--- config.mk ---
export PLATFORM = ihp-sg13g2
export DESIGN_NAME = operand_fetch_stage_flat
export DESIGN_NICKNAME = d
export VERILOG_FILES = /design/src/rtl/operand_fetch_stage_if.sv /design/src/rtl/operand_fetch_stage.sv /design/src/flat_wrapper.sv
export SDC_FILE = /design/constraint.sdc
export NUM_CORES = 2
export LEC_CHECK = 0
export BUFFER_PORTS_ARGS = -buffer_cell sg13g2_buf_2
export CAP_MARGIN = 25
export CELL_PAD_IN_SITES_DETAIL_PLACEMENT = 1
export CELL_PAD_IN_SITES_GLOBAL_PLACEMENT = 1
export CORE_MARGIN = 17
export CORE_UTILIZATION = 49
export CTS_BUF_LIST = sg13g2_buf_2
export DETAILED_ROUTE_END_ITERATION = 12
export HOLD_SLACK_MARGIN = 0.03
export PLACE_DENSITY = 0.77
export SYNTH_ARGS = -nofsm -noshare
export SYNTH_HDL_FRONTEND = slang
export SYNTH_SLANG_ARGS = --single-unit
--- constraint.sdc ---
create_clock -name clock -period 1.5 [get_ports clock]
set_clock_uncertainty 0.15 [all_clocks]
set_input_delay 0.225 -clock clock [delete_from_list [all_inputs] [get_ports clock]]
set_output_delay 0.225 -clock clock [all_outputs]
set_load 0.01 [all_outputs]
--- src/rtl/operand_fetch_stage_if.sv ---
// Shared types and handshake bundle for operand_fetch_stage.
//   operand_fetch_stage_pkg : ALUMode_t (REGISTER / OP_IMM).
//   operand_fetch_stage_if  : decode-side request (in_*), ALU-side result
//                             (out_*, registered operands and control) and
//                             the writeback write port (wr_*).
//   modport master : drives requests, writes and out_ready (decode/ALU/writeback side).
//   modport slave  : the operand fetch stage itself.
package operand_fetch_stage_pkg;
    typedef enum logic {
        REGISTER = 1'b0,
        OP_IMM   = 1'b1
    } ALUMode_t;
endpackage

interface operand_fetch_stage_if #(
    parameter int unsigned DATA_WIDTH = 32,
    parameter int unsigned ADDR_WIDTH = 5
);
    // Decode side
    logic                               in_valid;
    logic                               in_ready;
    logic [ADDR_WIDTH-1:0]              rs1_addr_in;
    logic [ADDR_WIDTH-1:0]              rs2_addr_in;
    logic [ADDR_WIDTH-1:0]              rd_addr_in;
    logic [31:0]                        immediateI_in;
    logic [2:0]                         funct3_in;
    logic [6:0]                         funct7_in;
    operand_fetch_stage_pkg::ALUMode_t  aluMode_in;

    // ALU side
    logic                               out_valid;
    logic                               out_ready;
    logic [DATA_WIDTH-1:0]              rs1;
    logic [DATA_WIDTH-1:0]              rs2;
    logic [31:0]                        immediateI;
    logic [2:0]                         funct3;
    logic [6:0]                         funct7;
    operand_fetch_stage_pkg::ALUMode_t  aluMode;
    logic [ADDR_WIDTH-1:0]              rd_addr;

    // Writeback port
    logic                               wr_en;
    logic [ADDR_WIDTH-1:0]              wr_addr;
    logic [DATA_WIDTH-1:0]              wr_data;

    modport master (
        output in_valid, rs1_addr_in, rs2_addr_in, rd_addr_in, immediateI_in,
               funct3_in, funct7_in, aluMode_in, out_ready, wr_en, wr_addr, wr_data,
        input  in_ready, out_valid, rs1, rs2, immediateI, funct3, funct7, aluMode, rd_addr
    );

    modport slave (
        input  in_valid, rs1_addr_in, rs2_addr_in, rd_addr_in, immediateI_in,
               funct3_in, funct7_in, aluMode_in, out_ready, wr_en, wr_addr, wr_data,
        output in_ready, out_valid, rs1, rs2, immediateI, funct3, funct7, aluMode, rd_addr
    );
endinterface

--- src/rtl/operand_fetch_stage.sv ---
// operand_fetch_stage: RV32I register file (x0 hardwired to zero, one
// synchronous write port) feeding a one-entry operand register in front of
// the ALU under a valid/ready handshake.
//   clock : rising-edge clock.
//   reset : asynchronous active-low reset.
//   bus   : operand_fetch_stage_if.slave (decode request, ALU result, writeback).
// Build option: OPERAND_FETCH_BYPASS_EN forwards a same-edge writeback into
// the operands being captured; without it the pre-write value is captured.
module operand_fetch_stage #(
    parameter int unsigned DATA_WIDTH = 32,
    parameter int unsigned REG_COUNT  = 32,
    parameter int unsigned ADDR_WIDTH = 5
) (
    input  logic                   clock,
    input  logic                   reset,
    operand_fetch_stage_if.slave   bus
);
    import operand_fetch_stage_pkg::*;

    if (ADDR_WIDTH != $clog2(REG_COUNT)) begin : g_bad_cfg
        $error("operand_fetch_stage: ADDR_WIDTH must equal clog2(REG_COUNT)");
    end

    typedef enum logic {
        EMPTY = 1'b0,
        FULL  = 1'b1
    } state_t;

    state_t                 state_q, state_d;
    logic [DATA_WIDTH-1:0]  regs_q [REG_COUNT];

    logic [DATA_WIDTH-1:0]  rs1_q, rs1_d;
    logic [DATA_WIDTH-1:0]  rs2_q, rs2_d;
    logic [ADDR_WIDTH-1:0]  rs1_idx_q, rs1_idx_d;
    logic [ADDR_WIDTH-1:0]  rs2_idx_q, rs2_idx_d;
    logic [ADDR_WIDTH-1:0]  rd_addr_q, rd_addr_d;
    logic [31:0]            imm_q, imm_d;
    logic [2:0]             funct3_q, funct3_d;
    logic [6:0]             funct7_q, funct7_d;
    ALUMode_t               mode_q, mode_d;

    logic                   in_ready_c;
    logic                   accept_c;
    logic                   wr_ok_c;
    logic [DATA_WIDTH-1:0]  rs1_rd_c;
    logic [DATA_WIDTH-1:0]  rs2_rd_c;

    // Index addresses an implemented register (only matters when REG_COUNT < 2**ADDR_WIDTH).
    function automatic logic in_range(input logic [ADDR_WIDTH-1:0] a);
        return 32'(a) < REG_COUNT;
    endfunction

    // Handshake: no skid, so the stage takes a new entry only if empty or draining.
    assign in_ready_c = (state_q == EMPTY) || bus.out_ready;
    assign accept_c   = bus.in_valid && in_ready_c;
    assign wr_ok_c    = bus.wr_en && (bus.wr_addr != '0) && in_range(bus.wr_addr);

    // Combinational array reads; x0 and unimplemented indices read zero.
    always_comb begin
        rs1_rd_c = '0;
        rs2_rd_c = '0;
        if ((bus.rs1_addr_in != '0) && in_range(bus.rs1_addr_in)) rs1_rd_c = regs_q[bus.rs1_addr_in];
        if ((bus.rs2_addr_in != '0) && in_range(bus.rs2_addr_in)) rs2_rd_c = regs_q[bus.rs2_addr_in];
    end

    // Next state for the FSM and the operand register.
    always_comb begin
        state_d   = state_q;
        rs1_d     = rs1_q;
        rs2_d     = rs2_q;
        rs1_idx_d = rs1_idx_q;
        rs2_idx_d = rs2_idx_q;
        rd_addr_d = rd_addr_q;
        imm_d     = imm_q;
        funct3_d  = funct3_q;
        funct7_d  = funct7_q;
        mode_d    = mode_q;

        case (state_q)
            EMPTY: if (bus.in_valid) state_d = FULL;
            FULL:  if (bus.out_ready) state_d = bus.in_valid ? FULL : EMPTY;
        endcase

        if (accept_c) begin
            rs1_d     = rs1_rd_c;
            rs2_d     = rs2_rd_c;
`ifdef OPERAND_FETCH_BYPASS_EN
            if (wr_ok_c && (bus.wr_addr == bus.rs1_addr_in)) rs1_d = bus.wr_data;
            if (wr_ok_c && (bus.wr_addr == bus.rs2_addr_in)) rs2_d = bus.wr_data;
`endif
            rs1_idx_d = bus.rs1_addr_in;
            rs2_idx_d = bus.rs2_addr_in;
            rd_addr_d = bus.rd_addr_in;
            imm_d     = bus.immediateI_in;
            funct3_d  = bus.funct3_in;
            funct7_d  = bus.funct7_in;
            mode_d    = bus.aluMode_in;
        end else if ((state_q == FULL) && !bus.out_ready) begin
            // Stalled entry tracks writebacks to its sources so it is never stale when consumed.
            if (wr_ok_c && (bus.wr_addr == rs1_idx_q)) rs1_d = bus.wr_data;
            if (wr_ok_c && (bus.wr_addr == rs2_idx_q)) rs2_d = bus.wr_data;
        end
    end

    // Register file; entry 0 is never written and stays zero.
    always_ff @(posedge clock or negedge reset) begin
        if (!reset) begin
            for (int i = 0; i < int'(REG_COUNT); i++) regs_q[i] <= '0;
        end else if (wr_ok_c) begin
            regs_q[bus.wr_addr] <= bus.wr_data;
        end
    end

    // FSM state and operand register.
    always_ff @(posedge clock or negedge reset) begin
        if (!reset) begin
            state_q   <= EMPTY;
            rs1_q     <= '0;
            rs2_q     <= '0;
            rs1_idx_q <= '0;
            rs2_idx_q <= '0;
            rd_addr_q <= '0;
            imm_q     <= '0;
            funct3_q  <= '0;
            funct7_q  <= '0;
            mode_q    <= REGISTER;
        end else begin
            state_q   <= state_d;
            rs1_q     <= rs1_d;
            rs2_q     <= rs2_d;
            rs1_idx_q <= rs1_idx_d;
            rs2_idx_q <= rs2_idx_d;
            rd_addr_q <= rd_addr_d;
            imm_q     <= imm_d;
            funct3_q  <= funct3_d;
            funct7_q  <= funct7_d;
            mode_q    <= mode_d;
        end
    end

    assign bus.in_ready   = in_ready_c;
    assign bus.out_valid  = (state_q == FULL);
    assign bus.rs1        = rs1_q;
    assign bus.rs2        = rs2_q;
    assign bus.immediateI = imm_q;
    assign bus.funct3     = funct3_q;
    assign bus.funct7     = funct7_q;
    assign bus.aluMode    = mode_q;
    assign bus.rd_addr    = rd_addr_q;

endmodule

--- src/flat_wrapper.sv ---
// flat-port wrapper written by rule: the top's interface ports become plain ports
module operand_fetch_stage_flat import operand_fetch_stage_pkg::*;
#(
    parameter int unsigned DATA_WIDTH = 32,
    parameter int unsigned REG_COUNT  = 32,
    parameter int unsigned ADDR_WIDTH = 5
)
  (clock, reset, bus_in_valid, bus_rs1_addr_in, bus_rs2_addr_in, bus_rd_addr_in, bus_immediateI_in, bus_funct3_in, bus_funct7_in, bus_aluMode_in, bus_out_ready, bus_wr_en, bus_wr_addr, bus_wr_data, bus_in_ready, bus_out_valid, bus_rs1, bus_rs2, bus_immediateI, bus_funct3, bus_funct7, bus_aluMode, bus_rd_addr);
  operand_fetch_stage_if #(.DATA_WIDTH(DATA_WIDTH), .ADDR_WIDTH(ADDR_WIDTH)) bus_i ();
  input  logic clock;
  input  logic reset;
  input wire logic [$bits(bus_i.in_valid)-1:0] bus_in_valid;
  input wire logic [$bits(bus_i.rs1_addr_in)-1:0] bus_rs1_addr_in;
  input wire logic [$bits(bus_i.rs2_addr_in)-1:0] bus_rs2_addr_in;
  input wire logic [$bits(bus_i.rd_addr_in)-1:0] bus_rd_addr_in;
  input wire logic [$bits(bus_i.immediateI_in)-1:0] bus_immediateI_in;
  input wire logic [$bits(bus_i.funct3_in)-1:0] bus_funct3_in;
  input wire logic [$bits(bus_i.funct7_in)-1:0] bus_funct7_in;
  input wire logic [$bits(bus_i.aluMode_in)-1:0] bus_aluMode_in;
  input wire logic [$bits(bus_i.out_ready)-1:0] bus_out_ready;
  input wire logic [$bits(bus_i.wr_en)-1:0] bus_wr_en;
  input wire logic [$bits(bus_i.wr_addr)-1:0] bus_wr_addr;
  input wire logic [$bits(bus_i.wr_data)-1:0] bus_wr_data;
  output wire logic [$bits(bus_i.in_ready)-1:0] bus_in_ready;
  output wire logic [$bits(bus_i.out_valid)-1:0] bus_out_valid;
  output wire logic [$bits(bus_i.rs1)-1:0] bus_rs1;
  output wire logic [$bits(bus_i.rs2)-1:0] bus_rs2;
  output wire logic [$bits(bus_i.immediateI)-1:0] bus_immediateI;
  output wire logic [$bits(bus_i.funct3)-1:0] bus_funct3;
  output wire logic [$bits(bus_i.funct7)-1:0] bus_funct7;
  output wire logic [$bits(bus_i.aluMode)-1:0] bus_aluMode;
  output wire logic [$bits(bus_i.rd_addr)-1:0] bus_rd_addr;
  assign bus_i.in_valid = bus_in_valid;
  assign bus_i.rs1_addr_in = bus_rs1_addr_in;
  assign bus_i.rs2_addr_in = bus_rs2_addr_in;
  assign bus_i.rd_addr_in = bus_rd_addr_in;
  assign bus_i.immediateI_in = bus_immediateI_in;
  assign bus_i.funct3_in = bus_funct3_in;
  assign bus_i.funct7_in = bus_funct7_in;
  assign bus_i.aluMode_in = bus_aluMode_in;
  assign bus_i.out_ready = bus_out_ready;
  assign bus_i.wr_en = bus_wr_en;
  assign bus_i.wr_addr = bus_wr_addr;
  assign bus_i.wr_data = bus_wr_data;
  assign bus_in_ready = bus_i.in_ready;
  assign bus_out_valid = bus_i.out_valid;
  assign bus_rs1 = bus_i.rs1;
  assign bus_rs2 = bus_i.rs2;
  assign bus_immediateI = bus_i.immediateI;
  assign bus_funct3 = bus_i.funct3;
  assign bus_funct7 = bus_i.funct7;
  assign bus_aluMode = bus_i.aluMode;
  assign bus_rd_addr = bus_i.rd_addr;
  operand_fetch_stage #(.DATA_WIDTH(DATA_WIDTH), .REG_COUNT(REG_COUNT), .ADDR_WIDTH(ADDR_WIDTH)) u_core (.clock(clock), .reset(reset), .bus(bus_i));
endmodule
==> impl_metrics.py <==
metrics = {
    "sta": {
        "timing_worst_slew_pin_value_ns": 0.473,
        "timing.hold.ws_ns": -0.0775,
        "tmin_final_ns": 2.10,
        "achievable-frequency_mhz": 476,
        "timing.final.ws_setup_ns": -0.602,
        "max_slew_violation_count": 0,
        "slew-limit-headroom_pct": 81.2,
        "finalSetupViolCount": 581,
        "fanout_violations": 1,
        "hold_viol": 6,
        "rsz0062_at_grt": "yes",
        "final_min_period_over_clock_period_pct": 140,
    },
    "detailed_routing": {
        "drt_iter0_drc": 4412,
        "routed_via_density": 7.86,
        "detail_route.wl_per_cell_um": 55.4,
        "wl_metal2_um": 168000,
        "drt_drc": 0,
        "metal4WireLength_um": 28500,
        "dr_total_vias": 47900,
        "detail-route-antenna-nets": 0,
        "drt_pass1_iterations": 5,
        "routed_wl_um": 338000,
        "metal3_wirelength_um": 140000,
    },
    "critical_path": {
        "critical-path-top-cell-by-count": "sg13g2_dlygate4sd3_1",
        "worst_ep_arrival_time_ns": 2.70,
        "startpoint_type": "input pin",
        "critical_path.slowest_cell": "sg13g2_dlygate4sd3_1",
        "end_kind": "flip-flop",
        "critPathMaxFanout": 8,
        "timing.critical_path.buf_inv": 7,
        "crit_chain": "buf_2 -> dlygate4sd3_1 -> buf_1 -> nand2b_1 -> dlygate4sd3_1 -> nor2_1 -> buf_2 -> buf_8 -> mux2_1 -> dlygate4sd3_1",
        "critPathKind": "input pin to flip-flop",
        "slowest_delay_ns": 0.51,
        "cp_data_required_time_ns": 2.09,
        "cpLargestDelayFamily": "buffers and inverters",
    },
    "floorplanning": {
        "fp.dieArea_mm2": 0.255,
        "die_width_um": 505,
        "fp.dieH_um": 505,
        "num_io_pins": 214,
        "core_mm2": 0.220,
        "initial_utilization_pct": 49.3,
        "placementRows": 124,
        "tap_cells": 0,
    },
    "clock_tree": {
        "insertion_delay_ns": 0.92,
        "ctsLongestPathBuffers": 4,
        "clk_transition_reported_paths_ns": 0.07,
        "tritoncts_clock_tree": "done",
        "cts.sinks": 1115,
        "ctsHtreeMaxLevel": 6,
        "ctsRootBufferMaster": "sg13g2_buf_2",
        "tritoncts.num_buffers": 345,
    },
    "finish": {
        "post-route-cell-area_mm2": 0.135,
        "antenna_diode_instance_count": 0,
        "area_growth_pct": 24.0,
        "drive_above_1_share_pct": 26.2,
        "final_nets": 6032,
    },
    "yosys": {
        "synth_area_mm2": 0.109,
        "seq_total_area_yosys_pct": 50.2,
        "synthFlopType": "sg13g2_dfrbpq_1",
        "netlist-cell-type-count": 39,
        "post_synth_inst_count": 4164,
        "number_of_flip_flops_and_latches_in_the_synthesized_netlist": 1115,
        "number_of_synthesis_warnings": 1,
        "syn-mean-instance-area_um2": 26.1,
        "synth.net_count": 4264,
    },
    "placement": {
        "portBuffers": 213,
        "place.detailed.hpwl_um": 233000,
        "gp_congestion": 0.526,
        "placed_cell_area_mm2": 0.122,
    },
    "pwr": {
        "cell_area_power_density_mw_per_mm2": 583,
        "leakagePower_nw": 6010,
        "vdd.ir_drop.worst_uv": 8560,
    },
    "grt": {
        "grt_pass1_vias": 47300,
        "grt-ovfl-total": 0,
        "grt_pass1_wl_um": 444000,
        "grt.total_usage_pct": 15.6,
        "pin_count_of_the_biggest_net_entering_global_routing": 17,
        "antenna_found_initial": 2,
    },
    "min_path": {
        "min-delay-path-class": "input pin to flip-flop",
    },
    "outcome": {
        "run_status": "finished, violations left",
        "failing_checks": "negative hold slack, max-fanout violations, negative setup slack",
    },
    "job": {
        "drv_cap": 0,
    },
}
## stage by stage
step | TNS, ns | instances | power, mW | util, % | setup WS [ns]
5_1_grt | -81.56 | 6100 | 80.5 | 61.2 | -0.677
3_3_place_gp | -124.52 | 5153 | 62.0 | 55.3 | -0.434
6_report | -103.88 | 6100 | 78.6 | 61.2 | -0.602
4_1_cts | -45.69 | 5982 | 76.3 | 59.9 | -0.468
3_5_place_dp | -167.11 | 5159 | 62.6 | 55.3 | -0.594
2_1_floorplan | 0 | 4164 | 57.6 | - | 0.0381
## worst paths after layout
kind / startpoint / cells past startpoint / slack, ns / end
min: bus_out_ready / 7 / -0.08 / u_core.bus.rs1[5]
max in group asynchronous: reset / 9 / 0.10 / u_core.regs_q[732]
max reg2reg: u_core.bus.out_valid / 14 / -0.43 / u_core.bus.rs1[14]
min in group asynchronous: reset / 4 / 0.44 / u_core.bus.immediateI[28]
max: bus_wr_addr[1] / 10 / -0.60 / u_core.regs_q[597]
min reg2reg: u_core.regs_q[907] / 2 / 0.17 / u_core.regs_q[907]
## worst min-delay path, delay by kind of cell
kind            cells  cell delay [ns]
compound gates      2             0.27
buf+inv             2             0.19
simple gates        3             0.24
## cell usage after synthesis (all sizes together), types with 10 or more instances
cell type  number  area, um^2
and2           17         154
nand4          20         218
dfrbpq       1115       54600
inv            10        67.1
mux4          449       17100
a21o           10         129
nor3           40         406
a22oi          78         846
a21oi          36         327
nor4           23         316
o21ai         113        1030
nand3          25         227
nand2         130         947
a221oi         90        1310
mux2         1162       21100
nor2          181        1330
nor2b          43         394
nand2b         53         486
nand3b         15         191
buf           512        6970
## area by class of cell
cell class                      instances  area (um^2)
Timing Repair Buffer                 1933        28400
Sequential cell                      1115        54800
Clock buffer                          369         3350
Inverter                               10         74.4
Fill cell                           12000        85600
Clock inverter                        146          858
Multi-Input combinational cell       2527        47400
## cell families (layout without fill, tap and decap cells)
kind of cell	after synthesis	count (layout)	share of synthesized area [%]
DFF	1115	1115	50.2
muxes	1611	1611	35.1
xor gates and xnor gates	8	8	0.107
buffers and inverters	522	2458	6.48
and+or+nand+nor	581	581	4.70
AOI/OAI and AO/OA	327	327	3.34
## routing by layer
metal	vias up	global-route usage (%)	share of wire, %
Metal5	-	0.0513	0.30
Metal4	84	1.62	8.5
Metal3	2551	23.9	42
Metal2	24500	38.3	50
Metal1	20800	-	-
## power by group
part	switching (mW)	total (mW)	internal (mW)
Clock	8.79	14.0	5.19
Combinational	5.29	13.8	8.54
Sequential	3.55	50.8	47.3
Total	17.6	78.6	61.0
## registers in the layout, indices dropped and copies added, names as in the netlist
register               cells
u_core.rs1_idx_q           5
u_core.bus.funct7          7
u_core.bus.out_valid       1
u_core.rs2_idx_q           5
u_core.bus.rd_addr         5
u_core.bus.rs2            32
u_core.bus.aluMode         1
u_core.bus.rs1            32
u_core.regs_q            992
u_core.bus.immediateI     32
u_core.bus.funct3          3
## placed cells by master (no fill, tap or decap), drive strengths merged, types with 20 or more instances in the layout
cell type,instances
a21oi,36
dlygate4sd3,253
dfrbpq,1115
nor2,181
o21ai,113
mux2,1162
nand3,25
buf,2049
a221oi,90
inv,156
nor2b,43
nand2,130
nor4,23
nand4,20
nor3,40
mux4,449
nand2b,53
a22oi,78
## repair_timing
item	4_1_cts	5_1_grt
pin swaps	49	51
hold buffers	200	59
setup buffers	110	72
endpoints found under the setup margin	227	446
gates resized for setup	233	169
endpoints found under the hold margin	2113	946
No activity file was read; power rests on OpenSTA's default activity.
